==> src/rtl/axis_ad5791_cfg_sequencer_if.sv <==
// Configuration-side link between the sequencer and the AD5791 SPI driver:
// mode/axis/send controls, the config AXIS word stream and the driver's ready flag.
interface axis_ad5791_cfg_sequencer_if #(
  parameter int SAXIS_TDATA_WIDTH = 32
);
  logic                         configuration_mode;
  logic [2:0]                   configuration_axis;
  logic                         configuration_send;
  logic [SAXIS_TDATA_WIDTH-1:0] M_AXISCFG_tdata;
  logic                         M_AXISCFG_tvalid;
  logic                         dac_ready;

  modport master (
    output configuration_mode,
    output configuration_axis,
    output configuration_send,
    output M_AXISCFG_tdata,
    output M_AXISCFG_tvalid,
    input  dac_ready
  );

  modport slave (
    input  configuration_mode,
    input  configuration_axis,
    input  configuration_send,
    input  M_AXISCFG_tdata,
    input  M_AXISCFG_tvalid,
    output dac_ready
  );
endinterface

==> src/rtl/axis_ad5791_cfg_sequencer.sv <==
// Runs one AD5791 configuration frame per start pulse: loads a word per DAC into the
// driver, requests a send, tracks the driver's ready handshake and returns it to streaming.
module axis_ad5791_cfg_sequencer #(
  parameter int NUM_DAC           = 4,
  parameter int DAC_WORD_WIDTH    = 24,
  parameter int SAXIS_TDATA_WIDTH = 32,
  parameter int MODE_SETUP        = 4,
  parameter int SEND_HOLD         = 16,
  parameter int TIMEOUT           = 1024
) (
  input  logic                              a_clk,
  input  logic                              a_resetn,
  input  logic                              start,
  input  logic [NUM_DAC*DAC_WORD_WIDTH-1:0] cfg_words,
  axis_ad5791_cfg_sequencer_if.master       cfg,
  output logic                              busy,
  output logic                              done,
  output logic                              skipped,
  output logic                              fault
);

  localparam int CNT_MAX = (MODE_SETUP > SEND_HOLD) ?
                           ((MODE_SETUP > TIMEOUT) ? MODE_SETUP : TIMEOUT) :
                           ((SEND_HOLD > TIMEOUT) ? SEND_HOLD : TIMEOUT);
  localparam int CNT_W   = (CNT_MAX > 1) ? $clog2(CNT_MAX) : 1;
  localparam int IDX_W   = (NUM_DAC > 1) ? $clog2(NUM_DAC) : 1;

  localparam logic [3:0] S_IDLE    = 4'd0;
  localparam logic [3:0] S_ENTER   = 4'd1;
  localparam logic [3:0] S_LOAD    = 4'd2;
  localparam logic [3:0] S_ARM     = 4'd3;
  localparam logic [3:0] S_SEND    = 4'd4;
  localparam logic [3:0] S_SHIFT   = 4'd5;
  localparam logic [3:0] S_RELEASE = 4'd6;
  localparam logic [3:0] S_DONE    = 4'd7;
  localparam logic [3:0] S_ERR     = 4'd8;

  logic [3:0]                state_q, state_d;
  logic [CNT_W-1:0]          cnt_q, cnt_d;
  logic [IDX_W-1:0]          idx_q, idx_d;
  logic                      send_q, send_d;
  logic                      skipped_q, skipped_d;
  logic                      fault_q, fault_d;
  logic [1:0]                rdySync_q;
  logic [DAC_WORD_WIDTH-1:0] shadow_q [NUM_DAC];
  logic                      captureShadow;
  logic                      rdyS;

  // dac_ready comes from the driver's SPI clock domain, so resynchronise it
  always_ff @(posedge a_clk or negedge a_resetn) begin
    if (!a_resetn) begin
      rdySync_q <= 2'b00;
    end else begin
      rdySync_q <= {rdySync_q[0], cfg.dac_ready};
    end
  end

  assign rdyS = rdySync_q[1];

  always_comb begin
    state_d       = state_q;
    cnt_d         = cnt_q;
    idx_d         = idx_q;
    send_d        = 1'b0;
    skipped_d     = skipped_q;
    fault_d       = fault_q;
    captureShadow = 1'b0;
    case (state_q)
      S_IDLE: begin
        if (start) begin
          captureShadow = 1'b1;
          skipped_d     = 1'b0;
          fault_d       = 1'b0;
          cnt_d         = '0;
          state_d       = S_ENTER;
        end
      end
      S_ENTER: begin
        if (cnt_q == CNT_W'(MODE_SETUP - 1)) begin
          cnt_d   = '0;
          idx_d   = '0;
          state_d = S_LOAD;
        end else begin
          cnt_d = cnt_q + CNT_W'(1);
        end
      end
      S_LOAD: begin
        if (idx_q == IDX_W'(NUM_DAC - 1)) begin
          cnt_d   = '0;
          state_d = S_ARM;
        end else begin
          idx_d = idx_q + IDX_W'(1);
        end
      end
      S_ARM: begin
        // Raise send on SEND entry only if the driver already reports ready
        if (cnt_q == CNT_W'(SEND_HOLD - 1)) begin
          cnt_d   = '0;
          send_d  = rdyS;
          state_d = S_SEND;
        end else begin
          cnt_d = cnt_q + CNT_W'(1);
        end
      end
      S_SEND: begin
        send_d = send_q;
        cnt_d  = cnt_q + CNT_W'(1);
        if (send_q && !rdyS) begin
          send_d  = 1'b0;
          cnt_d   = '0;
          state_d = S_SHIFT;
        end else if (cnt_q == CNT_W'(TIMEOUT - 1)) begin
          send_d    = 1'b0;
          skipped_d = 1'b1;
          cnt_d     = '0;
          state_d   = S_RELEASE;
        end else if (rdyS) begin
          send_d = 1'b1;
        end
      end
      S_SHIFT: begin
        cnt_d = cnt_q + CNT_W'(1);
        if (rdyS) begin
          cnt_d   = '0;
          state_d = S_RELEASE;
        end else if (cnt_q == CNT_W'(TIMEOUT - 1)) begin
          fault_d = 1'b1;
          cnt_d   = '0;
          state_d = S_ERR;
        end
      end
      S_RELEASE: begin
        if (cnt_q == CNT_W'(SEND_HOLD - 1)) begin
          cnt_d   = '0;
          state_d = S_DONE;
        end else begin
          cnt_d = cnt_q + CNT_W'(1);
        end
      end
      S_DONE:  state_d = S_IDLE;
      S_ERR:   state_d = S_IDLE;
      default: state_d = S_IDLE;
    endcase
  end

  always_ff @(posedge a_clk or negedge a_resetn) begin
    if (!a_resetn) begin
      state_q   <= S_IDLE;
      cnt_q     <= '0;
      idx_q     <= '0;
      send_q    <= 1'b0;
      skipped_q <= 1'b0;
      fault_q   <= 1'b0;
    end else begin
      state_q   <= state_d;
      cnt_q     <= cnt_d;
      idx_q     <= idx_d;
      send_q    <= send_d;
      skipped_q <= skipped_d;
      fault_q   <= fault_d;
    end
  end

  // Later cfg_words changes must not disturb a frame already in flight
  always_ff @(posedge a_clk or negedge a_resetn) begin
    if (!a_resetn) begin
      for (int i = 0; i < NUM_DAC; i++) shadow_q[i] <= '0;
    end else if (captureShadow) begin
      for (int i = 0; i < NUM_DAC; i++) begin
        shadow_q[i] <= cfg_words[i*DAC_WORD_WIDTH +: DAC_WORD_WIDTH];
      end
    end
  end

  assign cfg.configuration_mode = (state_q == S_ENTER) || (state_q == S_LOAD) ||
                                  (state_q == S_ARM)   || (state_q == S_SEND) ||
                                  (state_q == S_SHIFT) || (state_q == S_RELEASE);
  assign cfg.configuration_send = send_q;
  assign cfg.M_AXISCFG_tvalid   = (state_q == S_LOAD);
  assign cfg.configuration_axis = 3'(idx_q);
  assign cfg.M_AXISCFG_tdata    = SAXIS_TDATA_WIDTH'(shadow_q[idx_q]);

  assign busy    = (state_q != S_IDLE);
  assign done    = (state_q == S_DONE);
  assign skipped = skipped_q;
  assign fault   = fault_q;

endmodule
==> src/flat_wrapper.sv <==
// flat-port wrapper written by rule: the top's interface ports become plain ports
module axis_ad5791_cfg_sequencer_flat 
#(
  parameter int NUM_DAC           = 4,
  parameter int DAC_WORD_WIDTH    = 24,
  parameter int SAXIS_TDATA_WIDTH = 32,
  parameter int MODE_SETUP        = 4,
  parameter int SEND_HOLD         = 16,
  parameter int TIMEOUT           = 1024
)
  (a_clk, a_resetn, start, cfg_words, busy, done, skipped, fault, cfg_configuration_mode, cfg_configuration_axis, cfg_configuration_send, cfg_M_AXISCFG_tdata, cfg_M_AXISCFG_tvalid, cfg_dac_ready);
  axis_ad5791_cfg_sequencer_if #(.SAXIS_TDATA_WIDTH(SAXIS_TDATA_WIDTH)) cfg_i ();
  input  logic a_clk;
  input  logic a_resetn;
  input  logic start;
  input  logic [NUM_DAC*DAC_WORD_WIDTH-1:0] cfg_words;
  output logic busy;
  output logic done;
  output logic skipped;
  output logic fault;
  output wire logic [$bits(cfg_i.configuration_mode)-1:0] cfg_configuration_mode;
  output wire logic [$bits(cfg_i.configuration_axis)-1:0] cfg_configuration_axis;
  output wire logic [$bits(cfg_i.configuration_send)-1:0] cfg_configuration_send;
  output wire logic [$bits(cfg_i.M_AXISCFG_tdata)-1:0] cfg_M_AXISCFG_tdata;
  output wire logic [$bits(cfg_i.M_AXISCFG_tvalid)-1:0] cfg_M_AXISCFG_tvalid;
  input wire logic [$bits(cfg_i.dac_ready)-1:0] cfg_dac_ready;
  assign cfg_configuration_mode = cfg_i.configuration_mode;
  assign cfg_configuration_axis = cfg_i.configuration_axis;
  assign cfg_configuration_send = cfg_i.configuration_send;
  assign cfg_M_AXISCFG_tdata = cfg_i.M_AXISCFG_tdata;
  assign cfg_M_AXISCFG_tvalid = cfg_i.M_AXISCFG_tvalid;
  assign cfg_i.dac_ready = cfg_dac_ready;
  axis_ad5791_cfg_sequencer #(.NUM_DAC(NUM_DAC), .DAC_WORD_WIDTH(DAC_WORD_WIDTH), .SAXIS_TDATA_WIDTH(SAXIS_TDATA_WIDTH), .MODE_SETUP(MODE_SETUP), .SEND_HOLD(SEND_HOLD), .TIMEOUT(TIMEOUT)) u_core (.a_clk(a_clk), .a_resetn(a_resetn), .start(start), .cfg_words(cfg_words), .cfg(cfg_i), .busy(busy), .done(done), .skipped(skipped), .fault(fault));
endmodule
==> config.mk <==
export PLATFORM = ihp-sg13g2
export DESIGN_NAME = axis_ad5791_cfg_sequencer_flat
export DESIGN_NICKNAME = d
export VERILOG_FILES = /design/src/rtl/axis_ad5791_cfg_sequencer_if.sv /design/src/rtl/axis_ad5791_cfg_sequencer.sv /design/src/flat_wrapper.sv
export SDC_FILE = /design/constraint.sdc
export NUM_CORES = 1
export LEC_CHECK = 0
export BUFFER_PORTS_ARGS = -buffer_cell sg13g2_buf_2
export CAP_MARGIN = 30
export CELL_PAD_IN_SITES_DETAIL_PLACEMENT = 1
export CELL_PAD_IN_SITES_GLOBAL_PLACEMENT = 1
export CORE_ASPECT_RATIO = 1.75
export CORE_MARGIN = 24
export CORE_UTILIZATION = 45
export DETAILED_ROUTE_END_ITERATION = 10
export PLACE_DENSITY = 0.83
export SYNTH_ARGS = -nofsm -noshare
export SYNTH_HDL_FRONTEND = slang
export SYNTH_SLANG_ARGS = --single-unit
==> constraint.sdc <==
create_clock -name a_clk -period 1.8 [get_ports a_clk]
set_input_delay 0.36 -clock a_clk [delete_from_list [all_inputs] [get_ports a_clk]]
set_output_delay 0.36 -clock a_clk [all_outputs]
set_load 0.05 [all_outputs]
==> metrics.cfg, run 1 <==
[pwr]
power.leakage_nw = 598
ir_drop_mv = 11.6
powerDensity_mw_per_mm2 = 1060

[synthesis]
synth-seq-cells = 117
synth.top_cells.by_area = dfrbpq_1, mux2_1, mux4_1
seq_area_frac_synth = 0.575
synth_flop_cell = dfrbpq_1
synth_compound_area_frac = 0.0398
synth_comb_area_leader = multiplexers
yosysWarnings = 1
synth.most_common_cell = dfrbpq_1
postSynthAreaPerCell_um2 = 24.5
synthXorXnorAreaFrac = 0.00146
yosysTopAreaCell = dfrbpq_1
synth_top_cell_area_share = 0.575
synthMuxAreaShare = 0.272
netlist_instances = 407
synth-simple-area-share = 0.0704
yosys-top-cells-count = dfrbpq_1, mux2_1, buf_1, mux4_1
ys_types = 31
syn_area_mm2 = 0.00997

[die]
core-area_mm2 = 0.0217
die_w_um = 161
ios = 142
die-area_mm2 = 0.0393
die_h_um = 245
rows = 51
initial_utilization = 0.461
tap-cell-count = 0

[worst_setup_path]
cp.required_ns = 1.44
critPathKind = flop to output pin
cp_top_family = buffers and inverters
cp_slowest_stage_delay_ns = 0.32
crit_path_end_kind = output pin
crit_buf_inv = 2
cp.depth = 3
start_kind = flop
crit_slowest_cell = dfrbpq_1
r2r_slack_ns = 0.24
path_cells = buf_4 > mux4_1 > buf_2
cp_max_fo = 8
arrival_ns = 1.36
reg2reg_depth = 6

[sta]
rsz0062_at_grt = true
setup_viol = 0
fin_crit_ns = 1.72
tns_ns = 0
fmax_mhz = 583
fin_skew_ns = 0.00673
final_max_slew_viol_count = 0
slew_headroom = 0.889
worst_pin_slew_ns = 0.279
fin_crit_sh = 0.953
hold_violations = 0
drv_fanout = 1
hold_ws_ns = 0.0846

[global_route]
grt_util_all_layers = 0.0818
grt-ovfl-total = 0
grt_pass1_vias = 4502
antenna_found_initial = 0
grt_pass1_wl_um = 35600
grt_start_max_net_pins = 17

[cells_and_area]
num_antenna_cells = 0
post-route-util = 0.595
area_growth_pct = 29.3
drive_gt1_frac = 0.310
regArea_mm2 = 0.00573
multi_input_area_mm2 = 0.00382
fin_area_mm2 = 0.0129
nets = 717
fillers = 1259

[drt]
wire_per_inst_um = 38.0
drc = 0
drtIter0Drc = 213
viasPerCell = 6.53
postRouteAntennaNets = 0
drt_pass1_iterations = 4
wl_um = 23800
vias = 4085

[clock_network]
worstSkewPairLatency_ns = 0.36
htreeDepth = 5
max-clock-path-buffers = 3
cts_buffers = 49
clock_sinks = 117
cts_tree = done
clk_pin_slew_ns = 0.02
clk_root_buffer_cell = buf_8
post-cts-setup-buffers = 0

[placement]
portBuffers = 132
gp_congestion = 0.582
dpl_cell_area_mm2 = 0.0113
place_hpwl_um = 17900

[min_path]
min_path_type = input pin to flop
hold-path-cell-count = 1

[status]
status = finished with violations
violations = fanout limit

[flow_run]
maxCapViolCount = 0

## metal layers
layer | vias to the layer above | track usage | wire, um
Metal1 | 2027 | - | -
Metal2 | 1990 | 0.209 | 12800
Metal3 | 66 | 0.125 | 10500
Metal4 | 2 | 0.00146 | 485
Metal5 | - | 0 | 7
## timing repair
item                                    CTS  global route
endpoints found under the setup margin    3            23
hold endpoints to repair                  0             0
gates resized for setup                   2             4
hold buffers                              0             0
## stage by stage
stage / instances / setup WS [ns] / total power, mW
floorplan: 415 / 0.0169 / 8.79
global placement: 566 / 0.391 / 9.82
detailed placement: 566 / 0.327 / 9.98
CTS: 626 / 0.000425 / 13.8
global route: 626 / -0.00640 / 14.2
finish: 626 / 0.0848 / 13.7
## power breakdown
| group | switching [mW] | total, mW | internal (mW) |
|---|---|---|---|
| Sequential | 0.496 | 5.66 | 5.16 |
| Clock | 1.06 | 3.70 | 2.65 |
| Combinational | 2.37 | 4.35 | 1.98 |
| Total | 3.92 | 13.7 | 9.79 |
## final cells by class
type,instances,area share
clock inverters,11,0.00464
repair buffers,189,0.128
flip-flops and latches,117,0.445
multi-input cells,240,0.297
inverters,11,0.00478
tie cells,9,0.00507
clock buffers,49,0.117
## path summary, 6_finish.rpt
kind | startpoint | to
max | u_core.idx_q[0]$_DFFE_PN0P_ | cfg_M_AXISCFG_tdata[20]
min | cfg_dac_ready | u_core.rdySync_q[0]$_DFF_PN0_
max reg2reg | u_core.cnt_q[0]$_DFFE_PN0P_ | u_core.state_q[0]$_DFFE_PN0P_
min reg2reg | u_core.rdySync_q[0]$_DFF_PN0_ | u_core.rdySync_q[1]$_DFF_PN0_
max in group asynchronous | a_resetn | u_core.shadow_q[21]$_DFFE_PN0P_
min in group asynchronous | a_resetn | u_core.shadow_q[18]$_DFFE_PN0P_
## state kept, by name (all words and copies together) (netlist names)
| name | flops |
|---|---|
| u_core.cfg.configuration_send | 1 |
| u_core.skipped | 1 |
| u_core.cnt_q | 10 |
| u_core.state_q | 4 |
| u_core.rdySync_q | 2 |
| u_core.fault | 1 |
| u_core.shadow_q | 96 |
| u_core.idx_q | 2 |
## kinds of logic (layout without fill, tap and decap cells)
logic type      after synthesis  count (layout)
xor+xnor                      1               1
compound gates               39              39
flops                       117             117
other cells                   1               9
mux                         123             123
simple gates                 77              77
buf+inv                      49             260
## layout by cell type (no fill, tap or decap), drive strengths merged
cell and count:
mux4 24, nand3 10, and2 6, buf 238, mux2 99, or3 1
inv 22, nand2 16, nor2b 3, tielo 9, nor3 10, or2 1
nor4 9, nor2 11, or4 2, a22oi 7, a221oi 1, o21ai 16
xnor2 1, dfrbpq 117, and3 2, nand2b 4, a21oi 8, nand4 2
a21o 7
## worst register-to-register path, delay by kind of cell (launching register included)
kind,cells,stage delay (ns)
simple gates,5,0.99
mux,1,0.20
flops,1,0.25
Power figures use the tool's default switching activity.
==> inputs of run 2 (changes only) <==
--- a/config.mk
+++ b/config.mk
@@ -10,7 +10,6 @@
 export CELL_PAD_IN_SITES_DETAIL_PLACEMENT = 1
 export CELL_PAD_IN_SITES_GLOBAL_PLACEMENT = 1
 export CORE_ASPECT_RATIO = 1.75
-export CORE_MARGIN = 24
 export CORE_UTILIZATION = 45
 export DETAILED_ROUTE_END_ITERATION = 10
 export PLACE_DENSITY = 0.83
==> run 2 against run 1 <==
Sequential share of layout area shrank 0.29 points; non-clock buffer count up 4; critical path type unchanged; final cell count up 0.64%; flip-flop and latch count unchanged; register-to-register slack improved by 0.03 ns; core utilization grew 0.67 points; largest cell class unchanged; the run still ends with fanout limit unresolved; die area decreased by 13%; largest power group unchanged; first-iteration DRC count is 24% higher; design area increased by 0.69%; worst setup slack improved by 0.030 ns; combinational power is 2% higher; critical path depth unchanged.
==> metrics.cfg, run 2 (same netlist as run 1, synthesis figures left out) <==
[status]
status = finished with violations
violations = fanout limit

[worst_setup_path]
cp_max_fo = 8  ; unchanged
start_kind = flop
cp.required_ns = 1.44  ; about the same
crit-reg2reg-launch = u_core.state_q[0]$_DFFE_PN0P_
critPathKind = flop to output pin
crit_path_end_kind = output pin
critPathLaunch = u_core.idx_q[1]$_DFFE_PN0P_
arrival_ns = 1.33  ; -0.03 ns

[sta]
fmax_mhz = 593  ; +1.8%
slew_headroom = 0.866  ; -0.0221
fin_crit_ns = 1.69  ; -0.0300 ns
hold_violations = 0  ; unchanged
setup_ws_ns = 0.115  ; +0.0300 ns
drv_fanout = 1  ; unchanged
rsz0062_at_grt = false
fin_crit_sh = 0.936  ; -0.0167
worst_pin_slew_ns = 0.335  ; +0.0555 ns
tns_ns = 0  ; unchanged
final_max_slew_viol_count = 0  ; unchanged
setup_viol = 0  ; unchanged
fin_skew_ns = 0.00948  ; +0.00275 ns

[global_route]
gr-usage-metal3 = 0.135  ; +0.00960
grt_start_max_net_pins = 17  ; unchanged
grt_busiest_layer = Metal2
grt_util_metal4 = 0.000525  ; -0.000937
grt-ovfl-total = 0  ; unchanged
antenna_found_initial = 0  ; unchanged
use_metal2 = 0.275  ; +0.0662
grt_pass1_wl_um = 36600  ; +2.9%
grt_util_all_layers = 0.0989  ; +0.0171
grt_pass1_vias = 4460  ; -0.93%

[clock_network]
clk_root_buffer_cell = buf_8
max-clock-path-buffers = 3  ; unchanged
clk_pin_slew_ns = 0.02  ; about the same
cts_buffers = 49  ; unchanged
clock_sinks = 117  ; unchanged
cts_tree = done
cts_hold_buffers = 0  ; unchanged
htreeDepth = 5  ; unchanged
worstSkewPairLatency_ns = 0.37  ; about the same

[pwr]
powerDensity_mw_per_mm2 = 1070  ; +0.62%
ir_drop_mv = 16.0  ; +38%
power.leakage_nw = 588  ; -1.7%

[cells_and_area]
largest_reg_flops = 96  ; unchanged
layout_commonest_cell = buf_2
num_antenna_cells = 0  ; unchanged
fillers = 1254  ; -0.40%
fin_area_mm2 = 0.0130  ; +0.69%
top_register = u_core.shadow_q
nets = 721  ; +0.56%
top_regs = u_core.shadow_q x96, u_core.cnt_q x10, u_core.state_q x4
drive_gt1_frac = 0.324  ; +0.0139
area_growth_pct = 30.2
layout_common_cells = buf_2, dfrbpq_1, mux2_1, buf_1, buf_8

[drt]
drtIter0Drc = 264  ; +24%
vias = 4159  ; +1.8%
wire_per_inst_um = 39.3  ; +3.4%
viasPerCell = 6.60  ; +1.2%
drc = 0  ; unchanged
drt_pass1_iterations = 4  ; unchanged
postRouteAntennaNets = 0  ; unchanged
wl_um = 24800  ; +4.1%

[die]
die-area_mm2 = 0.0342  ; -13%
initial_utilization = 0.463  ; +0.00198
die_w_um = 148  ; -8.1%
rows = 51  ; unchanged
core-area_mm2 = 0.0216  ; -0.43%
tap-cell-count = 0  ; unchanged
ios = 142  ; unchanged
die_h_um = 232  ; -5.3%

[placement]
pre_cts_ws_ns = 0.333  ; +0.00546 ns
gp_congestion = 0.505  ; -13%
portBuffers = 132  ; unchanged
dpl_cell_area_mm2 = 0.0114  ; +0.75%
place_hpwl_um = 16800  ; -5.7%

[min_path]
min_path_type = input pin to flop
min_from = cfg_dac_ready

[flow_run]
maxCapViolCount = 0  ; unchanged

run 2: changes by cell type in the layout (fill, tap and decap cells not counted), sizes merged:
cell | before | now
buf | 238 | 242
run 2: power by group:
group | switching [mW] | total [mW] | internal, mW
clock network | 1.10 | 3.75 | 2.65
registers | 0.540 | 5.71 | 5.17
logic | 2.43 | 4.44 | 2.01
run 2: timing repair:
action | in CTS | in global routing
setup buffers | 0 | 0
endpoints found under the setup margin | 3 | 18
resized for setup | 1 | 5
pin swaps | 0 | 0
run 2: area by class of cell:
| class | count | area (um2) | share of cell area |
|---|---|---|---|
| Sequential cell | 117 | 5730 | 0.442 |
| Clock inverter | 11 | 59.9 | 0.00461 |
| Tie cell | 9 | 65.3 | 0.00503 |
| Inverter | 11 | 61.7 | 0.00475 |
| Clock buffer | 49 | 1500 | 0.116 |
| Timing Repair Buffer | 193 | 1730 | 0.133 |
| Multi-Input combinational cell | 240 | 3820 | 0.295 |
run 2: worst max-delay path, cell delays in order, from the launching register on:
cell	delay, ns
dfrbpq_1	0.29
buf_1	0.30
mux4_1	0.21
buf_2	0.15
run 2: worst paths after layout:
path                       slack (ns)                         endpoint  cells after the start
setup / recovery                 0.11          cfg_M_AXISCFG_tdata[18]                      3
hold / removal                   0.08    u_core.rdySync_q[0]$_DFF_PN0_                      1
setup reg to reg                 0.27      u_core.cnt_q[9]$_DFFE_PN0P_                      7
hold reg to reg                  0.19    u_core.rdySync_q[1]$_DFF_PN0_                      0
max in group asynchronous        0.97  u_core.shadow_q[30]$_DFFE_PN0P_                      3
min in group asynchronous        0.25      u_core.idx_q[1]$_DFFE_PN0P_                      1
run 2: metal layers:
layer   up-vias  routed length [um]
Metal3       60                9970
Metal5        -                  10
Metal4        2                 422
Metal1     2036                   -
Metal2     2061               14400
run 2: stage by stage:
stage / power, mW / utilization / std cells / hold WS, ns
2_1_floorplan: 8.79 / - / 415 / 0.184
3_3_place_gp: 9.79 / 0.529 / 570 / 0.185
3_5_place_dp: 9.97 / 0.529 / 570 / 0.187
4_1_cts: 13.9 / 0.601 / 630 / 0.0592
5_1_grt: 14.4 / 0.602 / 630 / 0.0403
6_report: 13.9 / 0.602 / 630 / 0.0786
==> inputs of run 3 (changes only) <==
--- a/config.mk
+++ b/config.mk
@@ -5,12 +5,13 @@
 export SDC_FILE = /design/constraint.sdc
 export NUM_CORES = 1
 export LEC_CHECK = 0
+export ABC_AREA = 1
 export BUFFER_PORTS_ARGS = -buffer_cell sg13g2_buf_2
 export CAP_MARGIN = 30
 export CELL_PAD_IN_SITES_DETAIL_PLACEMENT = 1
 export CELL_PAD_IN_SITES_GLOBAL_PLACEMENT = 1
 export CORE_ASPECT_RATIO = 1.75
-export CORE_UTILIZATION = 45
+export CORE_UTILIZATION = 44
 export DETAILED_ROUTE_END_ITERATION = 10
 export PLACE_DENSITY = 0.83
 export SYNTH_ARGS = -nofsm -noshare
==> run 3 against run 2 <==
The run still ends with fanout limit unresolved; worst setup slack worse by 0.029 ns; maximum frequency is 1.7% lower; area after synthesis is 0.20% lower; power is 2.9% lower; first-iteration DRC count is 23% higher; flip-flop and latch count stayed put; non-clock buffer count is 2 higher; synthesized cell count is 24% higher; register-to-register slack worse by 0.03 ns; via count is 10% higher; critical endpoint is now cfg_M_AXISCFG_tdata[20]; largest power group unchanged.
==> metrics.cfg, run 3 <==
[status]
status = finished with violations
violations = fanout limit

[clock_network]
worstSkewPairLatency_ns = 0.36  ; about the same
clock_sinks = 117  ; unchanged
clk_pin_slew_ns = 0.02  ; about the same
cts_buffers = 49  ; unchanged
max-clock-path-buffers = 3  ; unchanged
htreeDepth = 5  ; unchanged
cts_tree = done
cts_hold_buffers = 0  ; unchanged
clk_root_buffer_cell = buf_8

[drt]
drc = 0  ; unchanged
drtIter0Drc = 324  ; +23%
postRouteAntennaNets = 0  ; unchanged
drt_pass1_iterations = 4  ; unchanged
vias = 4578  ; +10%
viasPerCell = 6.25  ; -5.4%
wire_per_inst_um = 34.0  ; -14%
wl_um = 24900  ; +0.50%

[global_route]
grt_pass1_wl_um = 37200  ; +1.7%
grt_start_max_net_pins = 17  ; unchanged
antenna_found_initial = 0  ; unchanged
grt_pass1_vias = 4870  ; +9.2%
grt-ovfl-total = 0  ; unchanged
grt_util_all_layers = 0.0982  ; -0.000677

[min_path]
min_path_type = input pin to flop
min_from = cfg_dac_ready
hold-path-cell-count = 1  ; unchanged
whs_endpoint = u_core.rdySync_q[0]$_DFF_PN0_

[pwr]
power.leakage_nw = 609  ; +3.5%
ir_drop_mv = 14.2  ; -12%
powerDensity_mw_per_mm2 = 1040  ; -3.3%

[worst_setup_path]
crit_buf_inv = 3  ; +1
cp.depth = 5  ; +2
arrival_ns = 1.35  ; +0.02 ns
r2r_slack_ns = 0.24  ; -0.03 ns
path_cells = buf_4 > buf_1 > o21ai_1 > o21ai_1 > buf_4
cp_top_family = buffers and inverters
r2r-end = u_core.shadow_q[46]$_DFFE_PN0P_
crit-reg2reg-launch = u_core.state_q[2]$_DFFE_PN0P_
start_kind = flop
reg2reg_depth = 8  ; +1
cp_slowest_stage_delay_ns = 0.23  ; -0.07 ns
crit_slowest_cell = dfrbpq_2
crit_path_end_kind = output pin
critPathKind = flop to output pin
cp.required_ns = 1.44  ; about the same
cp_max_fo = 8  ; unchanged

[placement]
portBuffers = 132  ; unchanged
place_hpwl_um = 18600  ; +10%
gp_congestion = 0.546  ; +8.0%

[sta]
fin_crit_ns = 1.71  ; +0.0292 ns
drv_fanout = 1  ; unchanged
setup_viol = 0  ; unchanged
fin_crit_sh = 0.952  ; +0.0162
final_max_slew_viol_count = 0  ; unchanged
rsz0062_at_grt = false
fin_skew_ns = 0.00653  ; -0.00295 ns
worst_pin_slew_ns = 0.391  ; +0.0559 ns
fmax_mhz = 583  ; -1.7%
slew_headroom = 0.844  ; -0.0223
tns_ns = 0  ; unchanged
hold_violations = 0  ; unchanged

[cells_and_area]
num_antenna_cells = 0  ; unchanged
layout_common_cells = buf_2, dfrbpq_1, mux2_1, o21ai_1
largest_reg_flops = 96  ; unchanged
nets = 824  ; +14%
post-route-util = 0.585  ; -0.0170
multi_input_area_mm2 = 0.00374  ; -2.2%
top_regs = u_core.shadow_q x96, u_core.cnt_q x10, u_core.state_q x4
layout_commonest_cell = buf_2
regArea_mm2 = 0.00574  ; about the same
fillers = 1386  ; +11%
drive_gt1_frac = 0.297  ; -0.0264
top_register = u_core.shadow_q
area_growth_pct = 30.9

[synthesis]
ys_types = 24  ; -23%
yosysTopAreaCell = dfrbpq_1
seq_area_frac_synth = 0.576  ; +0.00119
synth_flop_cell = dfrbpq_1
postSynthAreaPerCell_um2 = 19.7  ; -19%
synth.top_cells.by_area = dfrbpq_1, mux2_1, o21ai_1
yosys-top-cells-count = dfrbpq_1, mux2_1, o21ai_1, nand2_1, nor2_1
yosysWarnings = 1  ; unchanged
synth_top_cell_area_share = 0.576  ; +0.00119
synth.most_common_cell = dfrbpq_1
synth-seq-cells = 117  ; unchanged
netlist_instances = 504  ; +24%
syn_area_mm2 = 0.00995  ; -0.20%

[die]
core-area_mm2 = 0.0223  ; +3.3%
die_w_um = 149  ; +0.78%
initial_utilization = 0.447  ; -0.0156
rows = 52  ; +2.0%
die-area_mm2 = 0.0348  ; +1.7%
ios = 142  ; unchanged
die_h_um = 234  ; +0.87%
tap-cell-count = 0  ; unchanged

[flow_run]
maxCapViolCount = 0  ; unchanged

-- run 3: area by class of cell --
cell class / instances / area share
flip-flops and latches: 117 / 0.440
inverters: 26 / 0.0116
clock buffers: 49 / 0.115
multi-input cells: 326 / 0.287
repair buffers: 195 / 0.136
clock inverters: 11 / 0.00460
tie cells: 9 / 0.00501
-- run 3: routing by layer --
metal	wire length [um]	track usage
Metal3	9450	0.130
Metal2	14500	0.276
Metal5	0	0
Metal4	932	0.00259
-- run 3: logic make-up after synthesis --
logic type	Yosys count	synth area share
AO/OA/AOI/OAI	88	0.0849
flip-flops	117	0.576
buffers and inverters	60	0.0478
AND/OR/NAND/NOR	141	0.114
other	1	0.000729
multiplexers	96	0.175
XOR/XNOR	1	0.00146
-- run 3: how the worst max path moves through the flow --
stage,start,end,slack [ns]
final,u_core.idx_q[0]$_DFFE_PN0P_,cfg_M_AXISCFG_tdata[20],0.09
after global routing,u_core.idx_q[1]$_DFFE_PN0P_,cfg_M_AXISCFG_tdata[14],0.0008
after CTS,u_core.idx_q[1]$_DFFE_PN0P_,cfg_M_AXISCFG_tdata[11],0.01
after detailed placement,u_core.idx_q[1]$_DFFE_PN0P_,cfg_M_AXISCFG_tdata[13],0.24
after global placement,u_core.idx_q[1]$_DFFE_PN0P_,cfg_M_AXISCFG_tdata[13],0.32
after floorplan,u_core.idx_q[0]$_DFFE_PN0P_,cfg_M_AXISCFG_tdata[10],0.22
-- run 3: power breakdown --
part / switching (mW) / internal [mW] / total (mW)
Sequential: 0.530 / 5.18 / 5.71
Clock: 1.06 / 2.65 / 3.71
Combinational: 2.41 / 1.66 / 4.08
Total: 4.00 / 9.48 / 13.5
-- run 3: timing repair --
action | in CTS | in global routing
pin swaps | 0 | 1
gates resized for setup | 17 | 8
setup buffers | 0 | 0
setup endpoints to repair | 16 | 17
-- run 3: per-stage QoR --
step / instances / hold slack [ns] / cell area [um2] / setup WS (ns) / total power [mW]
floorplan: 512 / 0.184 / 10000 / 0.219 / 8.42
global placement: 672 / 0.189 / 11400 / 0.320 / 9.47
detailed placement: 673 / 0.192 / 11400 / 0.236 / 9.63
CTS: 733 / 0.0711 / 13000 / 0.0102 / 13.5
global route: 733 / 0.0506 / 13000 / 0.000806 / 14.1
finish: 733 / 0.0922 / 13000 / 0.0856 / 13.5
